**config.mk**
```make
export PLATFORM = ihp-sg13g2
export DESIGN_NAME = csel_adder_pipe_flat
export DESIGN_NICKNAME = d
export VERILOG_FILES = /design/src/rtl/csel_pkg.sv /design/src/rtl/csel_adder_pipe_if.sv /design/src/rtl/csel_block.sv /design/src/rtl/csel_adder_pipe.sv /design/src/flat_wrapper.sv
export SDC_FILE = /design/constraint.sdc
export NUM_CORES = 1
export LEC_CHECK = 0
export BUFFER_PORTS_ARGS = -buffer_cell sg13g2_buf_2
export CORE_ASPECT_RATIO = 0.9
export CORE_MARGIN = 30
export CORE_UTILIZATION = 34
export DETAILED_ROUTE_END_ITERATION = 7
export RECOVER_POWER = 100
export SLEW_MARGIN = 20
export SYNTH_ARGS = -nofsm -noshare
export SYNTH_HDL_FRONTEND = slang
export SYNTH_SLANG_ARGS = --single-unit
```
**constraint.sdc**
```tcl
create_clock -name clk -period 1.4 [get_ports clk]
set_clock_uncertainty 0.2 [all_clocks]
set_input_delay 0.07 -clock clk [delete_from_list [all_inputs] [get_ports clk]]
set_output_delay 0.07 -clock clk [all_outputs]
set_load 0.1 [all_outputs]
```
**src/rtl/csel_pkg.sv**
```systemverilog
// csel_pkg: shared defaults and helpers for the pipelined carry-select adder.
//   CSEL_WIDTH      - default operand/sum width
//   CSEL_BLK        - default bits per carry-select block
//   CSEL_PIPE_EVERY - default carry-select blocks per pipeline stage
//   csel_lat()      - pipeline latency in cycles for a given configuration
package csel_pkg;

  localparam int CSEL_WIDTH      = 32;
  localparam int CSEL_BLK        = 4;
  localparam int CSEL_PIPE_EVERY = 2;

  // One register stage per group of PIPE_EVERY blocks; the last stage's
  // registers are the outputs, so latency equals the stage count.
  function automatic int csel_lat(input int width, input int blk, input int pipe_every);
    return width / (blk * pipe_every);
  endfunction

endpackage

```
**src/rtl/csel_adder_pipe_if.sv**
```systemverilog
// csel_adder_pipe_if: operand/result handshake bundle for csel_adder_pipe.
//   in_valid/in_ready   - operand handshake (A, B, cin, sub)
//   out_valid/out_ready - result handshake (sum, cout, ovf)
//   master - producer/consumer side (drives operands, takes results)
//   slave  - adder side
interface csel_adder_pipe_if
  import csel_pkg::*;
#(
  parameter int WIDTH = CSEL_WIDTH
);

  logic             in_valid;
  logic             in_ready;
  logic [WIDTH-1:0] A;
  logic [WIDTH-1:0] B;
  logic             cin;
  logic             sub;
  logic             out_valid;
  logic             out_ready;
  logic [WIDTH-1:0] sum;
  logic             cout;
  logic             ovf;

  modport master (
    output in_valid, A, B, cin, sub, out_ready,
    input  in_ready, out_valid, sum, cout, ovf
  );

  modport slave (
    input  in_valid, A, B, cin, sub, out_ready,
    output in_ready, out_valid, sum, cout, ovf
  );

endinterface

```
**src/rtl/csel_block.sv**
```systemverilog
// csel_block: one combinational carry-select block.
//   a, b - BLK-bit operand slices (b already inverted for subtraction)
//   ci   - carry into the block, used only as the select
//   s    - BLK-bit block sum
//   co   - carry out of the block
module csel_block #(
  parameter int BLK = 4
) (
  input  logic [BLK-1:0] a,
  input  logic [BLK-1:0] b,
  input  logic           ci,
  output logic [BLK-1:0] s,
  output logic           co
);

  logic [BLK:0] sum0;
  logic [BLK:0] sum1;

  // Both candidate sums are ready before the incoming carry settles.
  assign sum0 = {1'b0, a} + {1'b0, b};
  assign sum1 = {1'b0, a} + {1'b0, b} + (BLK+1)'(1);

  assign {co, s} = ci ? sum1 : sum0;

endmodule

```
**src/rtl/csel_adder_pipe.sv**
```systemverilog
// csel_adder_pipe: pipelined carry-select adder/subtractor.
//   clk - clock, rising edge
//   rst - synchronous active-high reset
//   bus - csel_adder_pipe_if.slave:
//           in_valid/in_ready, A, B, cin, sub   operand side
//           out_valid/out_ready, sum, cout, ovf result side
// Block 0 ripples; blocks 1..NBLK-1 are csel_block instances. Every
// PIPE_EVERY blocks form a stage whose carry, finished low sum bits and
// remaining operand bits are registered. A single enable stalls the whole
// pipe while a result waits at the output.
module csel_adder_pipe
  import csel_pkg::*;
#(
  parameter int WIDTH      = CSEL_WIDTH,
  parameter int BLK        = CSEL_BLK,
  parameter int PIPE_EVERY = CSEL_PIPE_EVERY
) (
  input  logic               clk,
  input  logic               rst,
  csel_adder_pipe_if.slave   bus
);

  localparam int NBLK = WIDTH / BLK;
  localparam int NSTG = NBLK / PIPE_EVERY;
  localparam int LAT  = csel_lat(WIDTH, BLK, PIPE_EVERY);

  localparam bit BAD_CFG = (BLK < 1) || (PIPE_EVERY < 1) ? 1'b1
                         : ((WIDTH % (BLK * PIPE_EVERY)) != 0);

  if (BAD_CFG) begin : g_bad_cfg
    $error("csel_adder_pipe: WIDTH must be a multiple of BLK*PIPE_EVERY and BLK >= 1");
  end

  if (LAT != NSTG) begin : g_bad_lat
    $error("csel_adder_pipe: latency helper disagrees with stage count");
  end

  // Pipeline state, one entry per stage
  logic             vld_q [NSTG];
  logic [WIDTH-1:0] a_q   [NSTG];
  logic [WIDTH-1:0] b_q   [NSTG];
  logic [WIDTH-1:0] s_q   [NSTG];
  logic             c_q   [NSTG];

  // Per-stage sources (stage 0 from the bus, stage k from stage k-1)
  logic             src_v [NSTG];
  logic [WIDTH-1:0] src_a [NSTG];
  logic [WIDTH-1:0] src_b [NSTG];
  logic [WIDTH-1:0] src_s [NSTG];
  logic             src_c [NSTG];

  // Next-state values
  logic [WIDTH-1:0] s_d [NSTG];
  logic             c_d [NSTG];

  // Block results
  logic [BLK-1:0]   blk_s [NBLK];
  logic             blk_co [NBLK];

  logic             en;

  // Holding the output also holds every stage behind it.
  assign en = !(vld_q[NSTG-1] && !bus.out_ready);

  // ---- stage sources ----
  for (genvar k = 0; k < NSTG; k++) begin : g_src
    if (k == 0) begin : g_in
      // Subtraction is A + ~B + 1; cin is ignored then.
      assign src_v[k] = bus.in_valid;
      assign src_a[k] = bus.A;
      assign src_b[k] = bus.B ^ {WIDTH{bus.sub}};
      assign src_s[k] = '0;
      assign src_c[k] = bus.sub | bus.cin;
    end else begin : g_reg
      assign src_v[k] = vld_q[k-1];
      assign src_a[k] = a_q[k-1];
      assign src_b[k] = b_q[k-1];
      assign src_s[k] = s_q[k-1];
      assign src_c[k] = c_q[k-1];
    end
  end

  // ---- blocks ----
  for (genvar j = 0; j < NBLK; j++) begin : g_blk
    localparam int STG = j / PIPE_EVERY;
    logic ci;

    // The first block of a stage takes the registered stage carry.
    if ((j % PIPE_EVERY) == 0) begin : g_first
      assign ci = src_c[STG];
    end else begin : g_chain
      assign ci = blk_co[j-1];
    end

    if (j == 0) begin : g_ripple
      logic [BLK-1:0] rs;
      logic [BLK:0]   rc;

      always_comb begin
        rs    = '0;
        rc    = '0;
        rc[0] = ci;
        for (int i = 0; i < BLK; i++) begin
          rs[i]   = src_a[STG][i] ^ src_b[STG][i] ^ rc[i];
          rc[i+1] = (src_a[STG][i] & src_b[STG][i]) |
                    (rc[i] & (src_a[STG][i] ^ src_b[STG][i]));
        end
      end

      assign blk_s[j]  = rs;
      assign blk_co[j] = rc[BLK];
    end else begin : g_sel
      csel_block #(
        .BLK (BLK)
      ) u_blk (
        .a  (src_a[STG][j*BLK +: BLK]),
        .b  (src_b[STG][j*BLK +: BLK]),
        .ci (ci),
        .s  (blk_s[j]),
        .co (blk_co[j])
      );
    end
  end

  // ---- stage next state ----
  always_comb begin
    for (int k = 0; k < NSTG; k++) begin
      s_d[k] = src_s[k];
      for (int p = 0; p < PIPE_EVERY; p++) begin
        s_d[k][(k*PIPE_EVERY + p)*BLK +: BLK] = blk_s[k*PIPE_EVERY + p];
      end
      c_d[k] = blk_co[(k+1)*PIPE_EVERY - 1];
    end
  end

  // ---- stage registers: valid bits ----
  always_ff @(posedge clk) begin
    if (rst) begin
      for (int k = 0; k < NSTG; k++) begin
        vld_q[k] <= 1'b0;
      end
    end else if (en) begin
      for (int k = 0; k < NSTG; k++) begin
        vld_q[k] <= src_v[k];
      end
    end
  end

  // ---- stage registers: data (only the output stage is cleared) ----
  always_ff @(posedge clk) begin
    for (int k = 0; k < NSTG; k++) begin
      if (rst && (k == NSTG-1)) begin
        a_q[k] <= '0;
        b_q[k] <= '0;
        s_q[k] <= '0;
        c_q[k] <= 1'b0;
      end else if (en) begin
        a_q[k] <= src_a[k];
        b_q[k] <= src_b[k];
        s_q[k] <= s_d[k];
        c_q[k] <= c_d[k];
      end
    end
  end

  // ---- outputs ----
  // Carry into the MSB is recovered as a^b^s at the MSB.
  assign bus.in_ready  = en;
  assign bus.out_valid = vld_q[NSTG-1];
  assign bus.sum       = s_q[NSTG-1];
  assign bus.cout      = c_q[NSTG-1];
  assign bus.ovf       = c_q[NSTG-1] ^
                         (a_q[NSTG-1][WIDTH-1] ^ b_q[NSTG-1][WIDTH-1] ^ s_q[NSTG-1][WIDTH-1]);

endmodule
```
**src/flat_wrapper.sv**
```systemverilog
// flat-port wrapper written by rule: the top's interface ports become plain ports
module csel_adder_pipe_flat import csel_pkg::*;
#(
  parameter int WIDTH      = CSEL_WIDTH,
  parameter int BLK        = CSEL_BLK,
  parameter int PIPE_EVERY = CSEL_PIPE_EVERY
)
  (clk, rst, bus_in_valid, bus_A, bus_B, bus_cin, bus_sub, bus_out_ready, bus_in_ready, bus_out_valid, bus_sum, bus_cout, bus_ovf);
  csel_adder_pipe_if #(.WIDTH(WIDTH)) bus_i ();
  input  logic clk;
  input  logic rst;
  input wire logic [$bits(bus_i.in_valid)-1:0] bus_in_valid;
  input wire logic [$bits(bus_i.A)-1:0] bus_A;
  input wire logic [$bits(bus_i.B)-1:0] bus_B;
  input wire logic [$bits(bus_i.cin)-1:0] bus_cin;
  input wire logic [$bits(bus_i.sub)-1:0] bus_sub;
  input wire logic [$bits(bus_i.out_ready)-1:0] bus_out_ready;
  output wire logic [$bits(bus_i.in_ready)-1:0] bus_in_ready;
  output wire logic [$bits(bus_i.out_valid)-1:0] bus_out_valid;
  output wire logic [$bits(bus_i.sum)-1:0] bus_sum;
  output wire logic [$bits(bus_i.cout)-1:0] bus_cout;
  output wire logic [$bits(bus_i.ovf)-1:0] bus_ovf;
  assign bus_i.in_valid = bus_in_valid;
  assign bus_i.A = bus_A;
  assign bus_i.B = bus_B;
  assign bus_i.cin = bus_cin;
  assign bus_i.sub = bus_sub;
  assign bus_i.out_ready = bus_out_ready;
  assign bus_in_ready = bus_i.in_ready;
  assign bus_out_valid = bus_i.out_valid;
  assign bus_sum = bus_i.sum;
  assign bus_cout = bus_i.cout;
  assign bus_ovf = bus_i.ovf;
  csel_adder_pipe #(.WIDTH(WIDTH), .BLK(BLK), .PIPE_EVERY(PIPE_EVERY)) u_core (.clk(clk), .rst(rst), .bus(bus_i));
endmodule
```
**ihp-sg13g2_excerpts/config.mk**
```make
# Excerpt of ihp-sg13g2/config.mk
# A value set with ?= is a default, which the design's own settings replace.
export DONT_USE_CELLS += \
sg13g2_lgcp_1 \
sg13g2_sighold \
sg13g2_slgcp_1 \
sg13g2_dfrbp_2
export CORE_MARGIN ?= 17.5
export PLACE_DENSITY ?= 0.65
export MIN_ROUTING_LAYER    ?= Metal2
export MAX_ROUTING_LAYER    ?= Metal5
```
**ihp-sg13g2_excerpts/tech.lef**
```lef
# Excerpt of ihp-sg13g2/lef/sg13g2_tech.lef
LAYER Metal1
  TYPE ROUTING ;
  DIRECTION HORIZONTAL ;
  PITCH 0.42 ;
  WIDTH 0.16 ;
END Metal1
LAYER Metal2
  TYPE ROUTING ;
  DIRECTION VERTICAL ;
  PITCH 0.48 ;
  WIDTH 0.20 ;
END Metal2
LAYER Metal3
  TYPE ROUTING ;
  DIRECTION HORIZONTAL ;
  PITCH 0.42 ;
  WIDTH 0.20 ;
END Metal3
LAYER Metal4
  TYPE ROUTING ;
  DIRECTION VERTICAL ;
  PITCH 0.48 ;
  WIDTH 0.20 ;
END Metal4
LAYER Metal5
  TYPE ROUTING ;
  DIRECTION HORIZONTAL ;
  PITCH 0.42 ;
  WIDTH 0.20 ;
END Metal5
# Excerpt of ihp-sg13g2/lef/sg13g2_stdcell.lef
SITE CoreSite
  CLASS CORE ;
  SIZE 0.48 BY 3.78 ;
END CoreSite
```
**ihp-sg13g2_excerpts/setRC.tcl**
```tcl
# Excerpt of ihp-sg13g2/setRC.tcl
# kohm/um and pF/um, for estimates until the routed wires are extracted.
set_layer_rc -layer Metal2 -resistance 2.53519E-03 -capacitance 1.69121E-04
set_layer_rc -layer Metal3 -resistance 1.54329E-03 -capacitance 1.82832E-04
set_layer_rc -layer Metal4 -resistance 6.31424E-04 -capacitance 1.66454E-04
set_layer_rc -layer Metal5 -resistance 6.84051E-04 -capacitance 8.57431E-05
set_wire_rc -signal -resistance 2.07259E-03 -capacitance 1.73072E-04
set_wire_rc -clock -resistance 2.48603E-03 -capacitance 1.44812E-04
```
**ihp-sg13g2_excerpts/cells.lib**
```liberty
/* Parts of the Liberty data used for synthesis and timing (excerpt, values as in the source). It
   holds, for a selection of cell families, the type with the most total area after synthesis (run
   1). It also covers part of the worst setup path after layout (run 1). Delay tables are given for
   some arcs of that path, cut to the rows and columns near its slews and loads. Of an arc's
   conditions, only those that set its delay on the path are kept. Further tables are examples, with
   their first few index points only. Other cells, attributes and tables are omitted. */
/* ihp-sg13g2/lib/sg13g2_stdcell_typ_1p20V_25C.lib */
library (sg13g2_stdcell_typ_1p20V_25C) {
  delay_model : table_lookup;
  capacitive_load_unit (1,pf);
  leakage_power_unit : "1pW";
  time_unit : "1ns";
  voltage_unit : "1V";
  input_threshold_pct_fall : 50;
  input_threshold_pct_rise : 50;
  nom_temperature : 25;
  nom_voltage : 1.2;
  output_threshold_pct_fall : 50;
  output_threshold_pct_rise : 50;
  slew_lower_threshold_pct_fall : 20;
  slew_lower_threshold_pct_rise : 20;
  slew_upper_threshold_pct_fall : 80;
  slew_upper_threshold_pct_rise : 80;
  operating_conditions (sg13g2_stdcell_typ_1p20V_25C) {
    process : 1;
    temperature : 25;
    voltage : 1.2;
  }
  power_lut_template (POWER_7x7ds1) {
    variable_1 : input_transition_time;
    variable_2 : total_output_net_capacitance;
  }
  lu_table_template (TIMING_DELAY_7x7ds1) {
    variable_1 : input_net_transition;
    variable_2 : total_output_net_capacitance;
  }
  power_lut_template (passive_POWER_7x1ds1) {
    variable_1 : input_transition_time;
  }
  cell (sg13g2_a221oi_1) {
    area : 14.5152;
    pin (Y) {
      direction : "output";
      function : "!((A1*A2)+(B1*B2)+C1)";
      timing () {
        related_pin : "B2";
        timing_sense : negative_unate;
        timing_type : combinational;
        when : "(A1 * !A2 * B1 * !C1)";
        cell_rise (TIMING_DELAY_7x7ds1) {
          index_1 ("0.0186, 0.0966");
          index_2 ("0.001, 0.0234");
          values ( \
            "0.107336, 0.3069", \
            "0.136267, 0.33759" \
          );
        }
      }
    }
    pin (A1) {
      direction : "input";
      capacitance : 0.00296655;
      rise_capacitance : 0.00294125;
      fall_capacitance : 0.00299185;
    }
    pin (A2) {
      direction : "input";
      capacitance : 0.00300247;
      rise_capacitance : 0.00305076;
      fall_capacitance : 0.00295419;
    }
    pin (B1) {
      direction : "input";
      capacitance : 0.00292453;
      rise_capacitance : 0.00291621;
      fall_capacitance : 0.00293285;
    }
    pin (B2) {
      direction : "input";
      capacitance : 0.00302059;
      rise_capacitance : 0.00308525;
      fall_capacitance : 0.00295594;
    }
    pin (C1) {
      direction : "input";
      capacitance : 0.0028559;
      rise_capacitance : 0.00293337;
      fall_capacitance : 0.00277843;
    }
  }
  cell (sg13g2_buf_1) {
    area : 7.2576;
    pin (X) {
      direction : "output";
      function : "A";
      timing () {
        related_pin : "A";
        timing_sense : positive_unate;
        timing_type : combinational;
        cell_fall (TIMING_DELAY_7x7ds1) {
          index_1 ("0.0186, 0.0966, 0.174");
          index_2 ("0.001, 0.0234");
          values ( \
            "0.0526983, 0.107891", \
            "0.0854813, 0.142136", \
            "0.105421, 0.163464" \
          );
        }
      }
    }
    pin (A) {
      direction : "input";
      capacitance : 0.00226339;
      rise_capacitance : 0.00229273;
      fall_capacitance : 0.00223405;
    }
  }
  cell (sg13g2_dfrbpq_1) {
    area : 48.9888;
    cell_leakage_power : 510.516;
    pin (Q) {
      direction : "output";
      function : "IQ";
    }
    pin (CLK) {
      direction : "input";
      capacitance : 0.00276968;
      rise_capacitance : 0.00296935;
      fall_capacitance : 0.00253673;
      internal_power () {
        rise_power (passive_POWER_7x1ds1) {
          index_1 ("0.0186, 0.0966");
          values ( \
            "0.0110468, 0.0106605" \
          );
        }
      }
    }
    pin (D) {
      direction : "input";
      capacitance : 0.00141962;
      rise_capacitance : 0.00140953;
      fall_capacitance : 0.00142972;
    }
    pin (RESET_B) {
      direction : "input";
      capacitance : 0.00508666;
      rise_capacitance : 0.00509659;
      fall_capacitance : 0.00507838;
    }
    ff (IQ,IQN) {
      clear : "RESET_B'";
      clocked_on : "CLK";
      next_state : "D";
    }
  }
  cell (sg13g2_dfrbpq_2) {
    area : 50.8032;
    pin (Q) {
      direction : "output";
      function : "IQ";
      timing () {
        related_pin : "CLK";
        timing_sense : non_unate;
        timing_type : rising_edge;
        cell_rise (TIMING_DELAY_7x7ds1) {
          index_1 ("0.0186, 0.0966, 0.174");
          index_2 ("0.001, 0.0468");
          values ( \
            "0.167479, 0.239245", \
            "0.205028, 0.276785", \
            "0.230715, 0.302456" \
          );
        }
      }
    }
    pin (CLK) {
      direction : "input";
      capacitance : 0.00277906;
      rise_capacitance : 0.00297907;
      fall_capacitance : 0.00254571;
    }
    pin (D) {
      direction : "input";
      capacitance : 0.00142328;
      rise_capacitance : 0.00141333;
      fall_capacitance : 0.00143324;
    }
    pin (RESET_B) {
      direction : "input";
      capacitance : 0.00513072;
      rise_capacitance : 0.00514108;
      fall_capacitance : 0.00512209;
    }
    ff (IQ,IQN) {
      clear : "RESET_B'";
      clocked_on : "CLK";
      next_state : "D";
    }
  }
  cell (sg13g2_mux2_1) {
    area : 18.144;
    cell_leakage_power : 246.339;
    pin (X) {
      direction : "output";
      function : "(!S*A0)+(S*A1)";
      internal_power () {
        related_pin : "S";
        rise_power (POWER_7x7ds1) {
          index_1 ("0.0186, 0.0966, 0.174");
          index_2 ("0.001, 0.0234");
          values ( \
            "0.00907677, 0.00945737", \
            "0.00898543, 0.00934673", \
            "0.00895423, 0.00924473" \
          );
        }
      }
    }
    pin (A0) {
      direction : "input";
      capacitance : 0.00278055;
      rise_capacitance : 0.00282301;
      fall_capacitance : 0.00273808;
    }
    pin (A1) {
      direction : "input";
      capacitance : 0.00288461;
      rise_capacitance : 0.0029269;
      fall_capacitance : 0.00284232;
    }
    pin (S) {
      direction : "input";
      capacitance : 0.00505031;
      rise_capacitance : 0.00509659;
      fall_capacitance : 0.00500403;
    }
  }
  cell (sg13g2_nand2_1) {
    area : 7.2576;
    cell_leakage_power : 81.2456;
    pin (Y) {
      direction : "output";
      function : "!(A*B)";
    }
    pin (A) {
      direction : "input";
      capacitance : 0.00288593;
      rise_capacitance : 0.00292764;
      fall_capacitance : 0.00284422;
    }
    pin (B) {
      direction : "input";
      capacitance : 0.00297812;
      rise_capacitance : 0.00309603;
      fall_capacitance : 0.0028602;
    }
  }
  cell (sg13g2_nor4_2) {
    area : 21.7728;
    pin (Y) {
      direction : "output";
      function : "!(A+B+C+D)";
      timing () {
        related_pin : "C";
        timing_sense : negative_unate;
        timing_type : combinational;
        cell_fall (TIMING_DELAY_7x7ds1) {
          index_1 ("0.0966, 0.174");
          index_2 ("0.001, 0.0468");
          values ( \
            "0.0563988, 0.127426", \
            "0.0725338, 0.163737" \
          );
        }
      }
    }
    pin (A) {
      direction : "input";
      capacitance : 0.00575888;
      rise_capacitance : 0.00569235;
      fall_capacitance : 0.0058254;
    }
    pin (B) {
      direction : "input";
      capacitance : 0.00571716;
      rise_capacitance : 0.00569981;
      fall_capacitance : 0.0057345;
    }
    pin (C) {
      direction : "input";
      capacitance : 0.00567206;
      rise_capacitance : 0.00570015;
      fall_capacitance : 0.00564397;
    }
    pin (D) {
      direction : "input";
      capacitance : 0.00553397;
      rise_capacitance : 0.00571868;
      fall_capacitance : 0.00534926;
    }
  }
  cell (sg13g2_xnor2_1) {
    area : 14.5152;
    cell_leakage_power : 194.767;
    pin (Y) {
      direction : "output";
      function : "!(A^B)";
    }
    pin (A) {
      direction : "input";
      capacitance : 0.00562179;
      rise_capacitance : 0.00565498;
      fall_capacitance : 0.0055886;
    }
    pin (B) {
      direction : "input";
      capacitance : 0.00508831;
      rise_capacitance : 0.00510961;
      fall_capacitance : 0.00506701;
    }
  }
}
```
* After elaboration in Yosys (flattened, before gate mapping)
Memory sizes are Yosys's and may differ from the RTL's.
Cells that the tools add are included.
** Word-level totals
- Logic and storage cells :: 75
- Memories :: 5
- Output and inout port bits :: 36
- Register bits :: 0
- Memory bits (writable) :: 392
** Operators by class
- Mux-type cells :: 20
- Bitwise logic cells :: 33
- Reductions and logical operators :: 3
- Add/sub/neg operators :: 14
** Memory list
- u_core.a_q :: depth 4, bits a word 32, read ports 4, clocked after memory_dff 0, write ports 4, line csel_adder_pipe.sv:40 : logic [WIDTH-1:0] a_q [NSTG];
- u_core.b_q :: depth 4, bits a word 32, read ports 4, clocked after memory_dff 0, write ports 4, line csel_adder_pipe.sv:41 : logic [WIDTH-1:0] b_q [NSTG];
- u_core.s_q :: depth 4, bits a word 32, read ports 4, clocked after memory_dff 0, write ports 4, line csel_adder_pipe.sv:42 : logic [WIDTH-1:0] s_q [NSTG];
- u_core.c_q :: depth 4, bits a word 1, read ports 4, clocked after memory_dff 0, write ports 4, line csel_adder_pipe.sv:43 : logic c_q [NSTG];
- u_core.vld_q :: depth 4, bits a word 1, read ports 4, clocked after memory_dff 0, write ports 4, line csel_adder_pipe.sv:39 : logic vld_q [NSTG];
** Operators with widths (count)
- $mux W32 :: 3
- $add A4 B4 Y5 :: 7
- $add A5 B1 Y5 const B :: 7
- $mux W5 :: 7
- $xor A32 B32 Y32 :: 1
- $or A1 B1 Y1 :: 13
- $xor A1 B1 Y1 :: 11
- $mux W1 :: 10
- $and A1 B1 Y1 :: 8
- $logic_not A1 Y1 :: 2
- $logic_and A1 B1 Y1 :: 1

* Longest topological paths before layout
Gate-level depths: netlist (run 1).
- Depth in word-level cells :: 11
- Depth in mapped cells :: 10
- Depth with buffers taken out :: 7

* Modules after synthesis
From an unflattened synthesis (run 1), not the netlist that was laid out.
** Unflattened totals
- Cells, all modules :: 770
- Area total of the unflattened synthesis :: 15911.4 µm²
** By module, submodules not included
- csel_adder_pipe :: cells each 595, instances 1, area each 13930.9 µm², seq. area each 9111.9 µm²
- csel_block :: cells each 25, instances 7, area each 282.9 µm², seq. area each 0.0 µm²

* Worst setup path before layout (run 1)
No wires, ideal clock.
- Path kind :: flip-flop to flip-flop
- Start :: memory u_core.vld_q[3]
- End :: memory u_core.a_q[2][31] (netlist bit)
- Setup slack :: -0.388 ns
- Required time :: 1.056 ns
- Data arrival time :: 1.444 ns
- Buffers on the path :: 3
- Stages on the path, launching flop included :: 7
- Setup time :: 0.144 ns
- Cell sequence :: dfrbpq_1 -> nor2b_1 -> buf_1 -> inv_1 -> buf_1 -> buf_1 -> o21ai_1
** RTL lines (line)
- from (decl) :: csel_adder_pipe.sv:39
- to (decl) :: csel_adder_pipe.sv:40

* The excerpt's cells in the synthesized netlist (run 1)
** Instances and area
- dfrbpq_1 :: count 186, area 9111.9 µm²
- mux2_1 :: count 96, area 1741.8 µm²
- xnor2_1 :: count 77, area 1117.7 µm²
- nand2_1 :: count 132, area 958.0 µm²
- buf_1 :: count 54, area 391.9 µm²
- a221oi_1 :: count 10, area 145.2 µm²
- other types (28) :: count 316, area 3056.8 µm²
- total :: count 871, area 16523.3 µm²

* Worst setup path after layout (run 1), arc by arc
Loads are pin plus wire capacitance. Wire resistance can move a delay away from a plain table lookup.
** Launch
- Path kind :: flip-flop to flip-flop
- Clock arrival at the launching flip-flop :: 0.3660 ns
** Arc by arc
- dfrbpq_2 :: timing arc CLK->Q, edges rise->rise, wire delay to the input 0.0000 ns, input transition 0.0277 ns, load capacitance 0.0169 pF, arc delay 0.1968 ns
- a21oi_2 :: timing arc A2->Y, edges rise->fall, wire delay to the input 0.0001 ns, input transition 0.0471 ns, load capacitance 0.0089 pF, arc delay 0.0683 ns
- a21oi_2 :: timing arc B1->Y, edges fall->rise, wire delay to the input 0.0001 ns, input transition 0.0491 ns, load capacitance 0.0159 pF, arc delay 0.0961 ns
- o21ai_1 :: timing arc A1->Y, edges rise->fall, wire delay to the input 0.0003 ns, input transition 0.0916 ns, load capacitance 0.0091 pF, arc delay 0.1086 ns
- a221oi_1 :: timing arc B2->Y, edges fall->rise, wire delay to the input 0.0001 ns, input transition 0.0754 ns, load capacitance 0.0058 pF, arc delay 0.1717 ns
- buf_2 :: timing arc A->X, edges rise->rise, wire delay to the input 0.0000 ns, input transition 0.1406 ns, load capacitance 0.0174 pF, arc delay 0.1330 ns
- o21ai_1 :: timing arc A1->Y, edges rise->fall, wire delay to the input 0.0001 ns, input transition 0.0492 ns, load capacitance 0.0070 pF, arc delay 0.0830 ns
- buf_1 :: timing arc A->X, edges fall->fall, wire delay to the input 0.0001 ns, input transition 0.0606 ns, load capacitance 0.0084 pF, arc delay 0.0888 ns
- nor3_2 :: timing arc C->Y, edges fall->rise, wire delay to the input 0.0001 ns, input transition 0.0359 ns, load capacitance 0.0105 pF, arc delay 0.0948 ns
- nor4_2 :: timing arc C->Y, edges rise->fall, wire delay to the input 0.0002 ns, input transition 0.1081 ns, load capacitance 0.0039 pF, arc delay 0.0635 ns
** At the end point
- Data arrival time :: 1.4716 ns
- Required time :: 1.4472 ns
- Setup slack :: -0.0244 ns

==> impl_metrics.tcl, run 1 <==
set metrics [dict create \
    maxSlewHeadroom_pct 81.1 \
    tritoncts "built" \
    violations "max-fanout violations, negative setup slack" \
    drive_gt1_share_pct 13.1 \
    synth_flop_cell "dfrbpq_1" \
    clk_path_buf_depth 3 \
    cts_buffers 49 \
    detail_route.iter0.violations 247 \
    finalCritPeriodShare_pct 102 \
    clock_sink_count 186 \
    clk-insertion-delay-late_ns 0.37 \
    h_tree_lvl_count 5 \
    grt_antenna_before_repair 0 \
    gp_routability_congestion 0.510 \
    final-seq-area_mm2 0.00914 \
    wirelength_metal2_um 15300 \
    grt_pass1_vias 7409 \
    maximum_number_of_pins_on_one_net_before_global_route_repair 17 \
    timing.critical_path.arrival_ns 1.47 \
    place_worst_setup_slack_ns -0.0574 \
    synth_warnings 1 \
    antenna_violating_nets_post_route 0 \
    p_leak_nw 1770 \
    cts.reportedPaths.clkPinSlew_ns 0.03 \
    grt_overflow_total 0 \
    area_growth_syn_to_layout_pct 34.6 \
    metal4_length_um 259 \
    pins_over_their_fanout_limit 1 \
    max_cap_violations 0 \
    synthesis.instances 871 \
    core.rowCount 55 \
    power.ir.vdd_worst_uv 13300 \
    totalWireLength_um 30000 \
    netlist_area_mm2 0.0165 \
    setup.worst_path.class "flip-flop to flip-flop" \
    grt_first_pass_wirelength_um 46900 \
    tritonroute_pass_1_iters 4 \
    worst_slew_pin_slew_ns 0.475 \
    gr-usage-all-layers_pct 5.07 \
    final_worst_setup_slack_ns -0.0244 \
    register_bit_count_reported_by_yosys 186 \
    drcViolationCount 0 \
    setup.worst_path.start_class "flip-flop" \
    clk_root_buffer_cell "buf_8" \
    design_area_mm2 0.0222 \
    maxSlewViolCount 0 \
    floorplan.die_area_mm2 0.0787 \
    port-buffer-count 105 \
    critPathCaptureType "flip-flop" \
    hold_path.class "input port to flip-flop" \
    finalWorstPathRequiredPeriod_ns 1.42 \
    timing.final.setup_violations 5 \
    run_status "complete, but fails checks" \
    core_area_mm2 0.0482 \
    max_clock_freq_mhz 702 \
    io_pins 106 \
    detailed_place_hpwl_um 23300 \
    die_width_um 292 \
    path_max_fanout 5 \
    wl_metal3_um 14400 \
    tapcell.inserted 0 \
    synth_area_per_cell_um2 19.0 \
    multi_input_area_mm2 0.00677 \
    start_util_pct 34.3 \
    num-nets-final 1429 \
    die_h_um 269 \
    power-per-cell-area_mw_per_mm2 719 \
    hold_viol_final 0 \
    placed_area_mm2 0.0194 \
    dr.max_layer_used "Metal4" \
    wl_per_cell_um 22.0 \
    yosysUniqueCellTypes 34 \
    via_count 6797 \
    yosysSeqAreaShare_pct 55.1 \
    routed_via_count_divided_by_cell_count 4.99 \
    cp_data_required_time_ns 1.45 \
    antennaDiodeCount 0 \
    whs_ns 0.0301 \
    layout.filler_cells 2817 \
    setup_repair_after_global_routing_missed_its_margin "yes" \
]
-- area by class of cell --
type / instances / share of cell area (%)
Clock buffer: 49 / 6.76
Clock inverter: 6 / 0.147
Timing Repair Buffer: 317 / 14.8
Tie cell: 186 / 6.07
Multi-Input combinational cell: 597 / 30.5
Inverter: 22 / 0.685
Sequential cell: 186 / 41.1
-- synthesized netlist by cell type (all sizes together), types with 3 or more instances --
cell type / instances / area, um^2
nor2b: 6 / 58.1
a221oi: 10 / 145
nand3: 12 / 109
and4: 3 / 43.5
o21ai: 65 / 590
or4: 4 / 58.1
nand4: 10 / 109
a22oi: 12 / 130
and2: 5 / 45.4
buf: 65 / 553
a21oi: 64 / 581
dfrbpq: 186 / 9110
a21o: 7 / 88.9
and3: 3 / 38.1
xnor2: 77 / 1120
mux2: 96 / 1740
or2: 5 / 45.4
nand2: 132 / 958
nand2b: 4 / 36.3
nor2: 41 / 298
inv: 22 / 149
nor3: 14 / 127
xor2: 23 / 334
-- kinds of logic after synthesis --
kind of cell	Yosys count	synth area share [%]
XOR/XNOR	100	8.78
multiplexers	96	10.5
flip-flops	186	55.1
other	1	0.0439
AND/OR/NAND/NOR	243	11.9
buffers and inverters	87	4.25
AO/OA/AOI/OAI	158	9.29
-- cells in the final DEF, fill, tap and decap left out, types with 10 or more instances in the layout --
cell type,netlist,routed
a21oi_1,64,60
a221oi_1,10,10
a22oi_1,12,12
buf_1,54,148
buf_16,1,17
buf_2,7,84
buf_8,1,39
dfrbpq_1,186,171
dfrbpq_2,0,15
dlygate4sd3_1,0,73
inv_1,21,25
mux2_1,96,96
nand2_1,132,129
nand3_1,12,12
nand4_1,10,10
nor2_1,41,40
nor3_1,14,11
o21ai_1,65,65
tiehi,1,186
xnor2_1,77,77
xor2_1,23,23
-- path summary, 6_finish.rpt --
check | slack, ns | depth (start not counted) | endpoint | start
setup / recovery | -0.02 | 9 | u_core.s_q[1][13] | u_core.c_q[0]
hold / removal | 0.03 | 6 | u_core.s_q[0][2] | bus_B[1]
setup reg to reg | -0.02 | 9 | u_core.s_q[1][13] | u_core.c_q[0]
hold reg to reg | 0.08 | 2 | u_core.s_q[0][7] | u_core.s_q[0][7]
-- per-stage QoR --
step | util (%) | total power [mW] | instances | setup TNS, ns
CTS | 46.2 | 16.1 | 1362 | 0
global placement | 40.2 | 10.8 | 1223 | -0.137
global route | 46.1 | 16.6 | 1363 | -4.50
finish | 46.1 | 16.0 | 1363 | -0.0745
floorplan | - | 10.2 | 1056 | -0.00207
detailed placement | 40.2 | 10.9 | 1223 | -0.394
-- flip-flops by register name (all words and copies together) (netlist names) --
register / count
u_core.s_q: 80
u_core.a_q: 49
u_core.vld_q: 4
u_core.b_q: 49
u_core.c_q: 4
-- timing repair --
item / CTS / global route
hold buffers: 73 / 0
pin swaps: 8 / 38
endpoints found under the hold margin: 91 / 0
gates resized for setup: 17 / 22
gates cloned: 0 / 0
setup endpoints to repair: 22 / 54
setup buffers: 11 / 6
-- routing by layer --
metal   track usage, %  vias up
Metal1               -     3913
Metal2            11.4     2827
Metal3            9.02       57
Metal4               0        0
Metal5               0        -
-- critical path: stages, from the launching register on --
cell and delay [ns]:
dfrbpq_2 0.20, a21oi_2 0.07, a21oi_2 0.10, o21ai_1 0.11, a221oi_1 0.17, buf_2 0.13, o21ai_1 0.08, buf_1 0.09
nor3_2 0.09, nor4_2 0.06
-- power breakdown --
group,switching (mW),internal [mW]
sequential,0.338,8.19
clock,1.66,3.40
combinational,1.46,0.943
total,3.45,12.5
No activity file was read; power rests on OpenSTA's default activity.
==> run 2: changes to the inputs <==
--- a/config.mk
+++ b/config.mk
@@ -11,6 +11,7 @@
 export CORE_UTILIZATION = 34
 export DETAILED_ROUTE_END_ITERATION = 7
 export RECOVER_POWER = 100
+export SETUP_SLACK_MARGIN = 0.4
 export SLEW_MARGIN = 20
 export SYNTH_ARGS = -nofsm -noshare
 export SYNTH_HDL_FRONTEND = slang
==> constraint.sdc (replaced) <==
create_clock -name clk -period 1.35 [get_ports clk]
set_clock_uncertainty 0.2 [all_clocks]
set_input_delay 0.0675 -clock clk [delete_from_list [all_inputs] [get_ports clk]]
set_output_delay 0.0675 -clock clk [all_outputs]
set_load 0.1 [all_outputs]
==> impl_metrics.tcl, run 2 (synthesized netlist as in run 1, its figures left out) <==
set metrics [dict create \
    run_status "complete, but fails checks" \
    violations "negative hold slack, max-fanout violations, negative setup slack" \
    tritoncts "built" \
    clk-insertion-delay-late_ns 0.37 \
    finalWorstPathRequiredPeriod_ns 1.50 \
    core_area_mm2 0.0482 \
    num-nets-final 1537 \
    antennaDiodeCount 0 \
    floorplan.die_area_mm2 0.0787 \
    maximum_number_of_pins_on_one_net_before_global_route_repair 17 \
    antenna_violating_nets_post_route 0 \
    path_max_fanout 4 \
    tritonroute_pass_1_iters 4 \
    hold_path.class "input port to flip-flop" \
    top_regs "u_core.s_q x80, u_core.a_q x49, u_core.b_q x49" \
    die_h_um 269 \
    area_growth_syn_to_layout_pct 66.3 \
    worst_slew_pin_slew_ns 0.277 \
    timing.critical_path.max_delay_family "simple AND/OR/NAND/NOR gates" \
    p_sw_share_pct 22.1 \
    comb_power_share_pct 19.9 \
    clk_path_buf_depth 3 \
    p_sw_mw 3.94 \
    routed_via_count_divided_by_cell_count 5.09 \
    timing.final.setup_violations 54 \
    largest_reg_flops 80 \
    final_common_cell "tiehi" \
    max_clock_freq_mhz 668 \
    cts_buffers 49 \
    start_util_pct 34.3 \
    drive_gt1_share_pct 28.7 \
    max_cap_violations 0 \
    grt_antenna_before_repair 0 \
    grt_first_pass_wirelength_um 51900 \
    crit_path_max_incr_delay_ns 0.26 \
    final_worst_setup_slack_ns -0.147 \
    grt_pass1_vias 7869 \
    wl_metal3_um 14300 \
    grt_overflow_total 0 \
    wl_per_cell_um 23.5 \
    detailed_place_hpwl_um 23300 \
    drcViolationCount 0 \
    whs_ns -0.0926 \
    dr.max_layer_used "Metal4" \
    detail_route.iter0.violations 441 \
    finalCritPeriodShare_pct 111 \
    cellInternalPower_mw 13.9 \
    metal4_length_um 399 \
    port-buffer-count 105 \
    p_leak_nw 1610 \
    wirelength_metal2_um 20000 \
    setup.worst_path.start_class "flip-flop" \
    critical_path_buf_inv_count 0 \
    die_width_um 292 \
    cts.reportedPaths.clkPinSlew_ns 0.03 \
    gp_routability_congestion 0.491 \
    hold_viol_final 4 \
    gr-usage-all-layers_pct 5.59 \
    io_pins 106 \
    worst_path_max_delay_cell "a221oi_1" \
    power-per-cell-area_mw_per_mm2 649 \
    cp_data_required_time_ns 1.40 \
    power.ir.vdd_worst_uv 9370 \
    setup.worst_path.class "flip-flop to flip-flop" \
    timing.critical_path.arrival_ns 1.54 \
    maxSlewViolCount 0 \
    pins_over_their_fanout_limit 1 \
    design_area_mm2 0.0275 \
    layout_common_cells "tiehi, dfrbpq_1, buf_1" \
    core.rowCount 55 \
    clk_root_buffer_cell "buf_8" \
    clock_sink_count 186 \
    h_tree_lvl_count 5 \
    totalWireLength_um 34700 \
    via_count 7499 \
    setup_repair_after_global_routing_missed_its_margin "yes" \
    critPathCaptureType "flip-flop" \
    maxSlewHeadroom_pct 88.9 \
    power.sequential.fraction_pct 50.4 \
    most_flops_register "u_core.s_q" \
    tapcell.inserted 0 \
    placed_area_mm2 0.0200 \
    postLayoutCoreUtil_pct 57.0 \
    cp_cell_sequence "a22oi_1 -> or3_1 -> nand4_1 -> a221oi_1 -> or2_1 -> or4_1 -> nand3_1" \
    clockPowerShare_pct 29.7 \
]
==> run 2: changes by cell type in the layout (fill, tap and decap cells not counted), sizes merged <==
cell / delta
buf: +119
dlygate4sd3: -11
dlygate4sd1: +2
==> run 2: worst reg2reg max path, delay by kind of cell (launching register included) <==
| kind | cells | stage delay (ns) |
|---|---|---|
| AO/OA/AOI/OAI | 2 | 0.35 |
| AND/OR/NAND/NOR | 5 | 0.63 |
| flip-flops | 1 | 0.20 |
==> run 2: path summary, 6_finish.rpt <==
| kind | from | to | slack, ns | cells past startpoint |
|---|---|---|---|---|
| worst max-delay path | u_core.a_q[2][25] | u_core.s_q[3][31] | -0.15 | 7 |
| worst min-delay path | bus_A[4] | u_core.s_q[0][5] | -0.09 | 5 |
| worst max register to register | u_core.a_q[2][25] | u_core.s_q[3][31] | -0.15 | 7 |
| worst min register to register | u_core.b_q[0][26] | u_core.b_q[0][26] | 0.08 | 2 |
==> run 2: final cells by class <==
cell class,count,area [um^2]
fillers,2425,20700
flip-flops and latches,186,9150
repair buffers,425,7960
multi-input cells,597,7290
clock buffers,51,1520
tie cells,186,1350
inverters,22,183
clock inverters,6,32.7
==> run 2: metal layers <==
metal,track usage [%],up-vias
Metal1,-,4123
Metal2,14.1,3277
Metal3,8.77,99
Metal4,0.0216,0
Metal5,0,-
==> run 2: through the flow <==
step           std cells  setup TNS, ns  worst slack [ns]  power, mW  hold slack, ns
2_1_floorplan       1056         -0.132           -0.0496       10.7         -0.0438
6_report            1473          -1.47            -0.147       17.8         -0.0926
4_1_cts             1429         -0.733           -0.0724       17.6          -0.131
5_1_grt             1473         -11.55            -0.248       18.5         -0.0773
3_5_place_dp        1241         -0.542           -0.0801       11.3          0.0356
3_3_place_gp        1241         -0.165           -0.0818       11.3          0.0273
==> run 2: repair_timing <==
action,in CTS,in global routing
resized for setup,323,125
endpoints found under the hold margin,92,5
endpoints found under the setup margin,222,222
pin swaps,52,56
hold buffers,65,1
setup buffers,66,44
==> run 2: power by group through the flow <==
stage               Sequential [mW]  Combinational (mW)  Clock [mW]
finish                         8.99                3.55        5.29
global route                   9.07                3.79        5.60
CTS                            9.01                3.21        5.37
detailed placement             8.94                2.40           0
global placement               8.92                2.37           0
floorplan                      9.45                1.23           0
==> run 3: changes to the inputs <==
==> constraint.sdc (replaced) <==
create_clock -name clk -period 1.77 [get_ports clk]
set_clock_uncertainty 0.2 [all_clocks]
set_input_delay 0.0885 -clock clk [delete_from_list [all_inputs] [get_ports clk]]
set_output_delay 0.0885 -clock clk [all_outputs]
set_load 0.1 [all_outputs]
==> impl_metrics.tcl, run 3 (synthesized netlist as in run 1, its figures left out) <==
set metrics [dict create \
    run_status "complete, but fails checks" \
    violations "max-fanout violations" \
    power.sequential.fraction_pct 53.3 \
    grt_pass1_vias 7362 \
    final_worst_setup_slack_ns 0.233 \
    totalPowerFinal_mw 12.7 \
    p_sw_mw 2.78 \
    clockPowerShare_pct 31.8 \
    port-buffer-count 105 \
    setup.worst_path.class "flip-flop to flip-flop" \
    hold_viol_final 0 \
    maxSlewHeadroom_pct 81.2 \
    finalCritPeriodShare_pct 86.8 \
    finalWorstPathRequiredPeriod_ns 1.54 \
    cp_common_cell "nand4_1" \
    tritonroute_pass_1_iters 4 \
    clk-insertion-delay-late_ns 0.38 \
    largest_reg_flops 80 \
    cp_cell_sequence "xor2_1 -> nand4_1 -> nand4_1 -> a221oi_1 -> buf_1 -> or2_1 -> or4_1 -> nand3_1" \
    tritoncts "built" \
    antennaDiodeCount 0 \
    crit_path_max_incr_delay_ns 0.21 \
    floorplan.die_area_mm2 0.0787 \
    layout.filler_cells 2796 \
    clock_sink_count 186 \
    critical_path_buf_inv_count 1 \
    critPathCaptureType "flip-flop" \
    design_area_mm2 0.0223 \
    h_tree_lvl_count 5 \
    hp-start "bus_sub" \
    maximum_number_of_pins_on_one_net_before_global_route_repair 17 \
    gr-usage-all-layers_pct 5.13 \
    detail_route.iter0.violations 429 \
    totalWireLength_um 30800 \
    comb_power_share_pct 14.8 \
    setup-tns-final_ns 0 \
    max_cap_violations 0 \
    maxSlewViolCount 0 \
    top_regs "u_core.s_q x80, u_core.a_q x49, u_core.b_q x49" \
    wl_per_cell_um 22.6 \
    worst_hold_path.endpoint "u_core.s_q[0][0]" \
    worst-r2r-cell-count 8 \
    cts.reportedPaths.clkPinSlew_ns 0.03 \
    via_count 7055 \
    cp_data_required_time_ns 1.83 \
    die_h_um 269 \
    die_width_um 292 \
    grt_antenna_before_repair 0 \
    grt_first_pass_wirelength_um 47600 \
    final_common_cell "tiehi" \
    cts_buffers 49 \
    timing.critical_path.max_delay_family "simple AND/OR/NAND/NOR gates" \
    power-per-cell-area_mw_per_mm2 569 \
    r2r-start "u_core.b_q[2][26]" \
    io_pins 106 \
    tapcell.inserted 0 \
    timing.final.setup_violations 0 \
    clk_path_buf_depth 3 \
    routed_via_count_divided_by_cell_count 5.18 \
    whs_path_depth 5 \
    drive_gt1_share_pct 12.6 \
    p_leak_nw 1770 \
    power.ir.vdd_worst_uv 19700 \
    worst_path_max_delay_cell "dfrbpq_1" \
    start_util_pct 34.3 \
    max_clock_freq_mhz 651 \
    setup_repair_after_global_routing_missed_its_margin "yes" \
    most_flops_register "u_core.s_q" \
    path_max_fanout 4 \
    grt_overflow_total 0 \
    placed_area_mm2 0.0189 \
    antenna_violating_nets_post_route 0 \
    detailed_place_hpwl_um 22700 \
    core_area_mm2 0.0482 \
    placed_cells_incl_taps 1168 \
    area_growth_syn_to_layout_pct 35.0 \
    layout_common_cells "tiehi, dfrbpq_1, buf_1" \
    clk_root_buffer_cell "buf_8" \
    cellInternalPower_mw 9.92 \
    worst_slew_pin_slew_ns 0.472 \
    regToRegEndpoint "u_core.s_q[3][31]" \
    hold_path.class "input port to flip-flop" \
    p_sw_share_pct 21.9 \
    final_cell_count_no_fill 1362 \
    setup.worst_path.start_class "flip-flop" \
    regToRegSetupSlack_ns 0.23 \
    place_worst_setup_slack_ns 0.219 \
    num-nets-final 1427 \
    core.rowCount 55 \
    pins_over_their_fanout_limit 1 \
    timing.critical_path.arrival_ns 1.60 \
    drcViolationCount 0 \
    gp_routability_congestion 0.487 \
]
## run 3: cell types whose count changed in the layout (fill, tap and decap cells not counted), sizes merged
| cell | delta |
|---|---|
| buf | -125 |
| dlygate4sd3 | +10 |
| dlygate4sd2 | +6 |
| dlygate4sd1 | -2 |
## run 3: layout make-up
cell class / count / area [um^2] / share of cell area, %
sequential: 186 / 9150 / 41.0
multi-input combinational: 597 / 6740 / 30.2
clock buffer: 50 / 1510 / 6.77
tie: 186 / 1350 / 6.05
clock inverter: 6 / 32.7 / 0.146
timing repair buffer: 315 / 3380 / 15.2
inverter: 22 / 149 / 0.667
## run 3: power groups by stage
stage / Sequential [mW] / Clock [mW] / Combinational [mW]
2_1_floorplan: 7.19 / 0 / 0.883
4_1_cts: 6.79 / 4.10 / 1.89
5_1_grt: 6.84 / 4.29 / 2.05
3_3_place_gp: 6.81 / 0 / 1.68
3_5_place_dp: 6.82 / 0 / 1.71
6_report: 6.77 / 4.05 / 1.89
## run 3: repair_timing
action                                  CTS  global route
hold buffers                             77             1
gates resized for setup                  42            49
hold endpoints to repair                100            13
endpoints found under the setup margin   89           119
pin swaps                                14            44
setup buffers                            24            36
cloned                                    0             0
## run 3: how the worst max path moves through the flow
stage | start | cells after the start | endpoint
floorplan | u_core.c_q[3] | 2 | bus_ovf
global placement | u_core.c_q[0] | 7 | u_core.s_q[1][15]
detailed placement | u_core.c_q[0] | 7 | u_core.s_q[1][15]
CTS | u_core.vld_q[3] | 5 | bus_in_ready
global route | u_core.vld_q[3] | 6 | u_core.b_q[0][26]
finish | u_core.b_q[2][26] | 8 | u_core.s_q[3][31]
## run 3: worst reg2reg max path, stage by stage (launching register included)
cell and delay [ns]:
dfrbpq_1 0.21, xor2_1 0.15, nand4_1 0.19, nand4_1 0.10, a221oi_1 0.13, buf_1 0.11
or2_1 0.12, or4_1 0.16, nand3_1 0.04
## run 3: metrics by stage
stage	hold slack, ns	util [%]
2_1_floorplan	-0.0159	-
3_3_place_gp	0.0707	39.2
3_5_place_dp	0.0765	39.2
4_1_cts	-0.160	45.7
5_1_grt	0.0182	46.3
6_report	0.0605	46.3
## run 3: layer usage
layer   track usage (%)  part of all wire [%]  vias up  routed length (um)
Metal1                -                     -     3891                   -
Metal5                0                0.0097        -                   3
Metal4           0.0486                   2.3        2                 695
Metal3             8.32                    43      120               13400
Metal2             12.6                    54     3042               16800
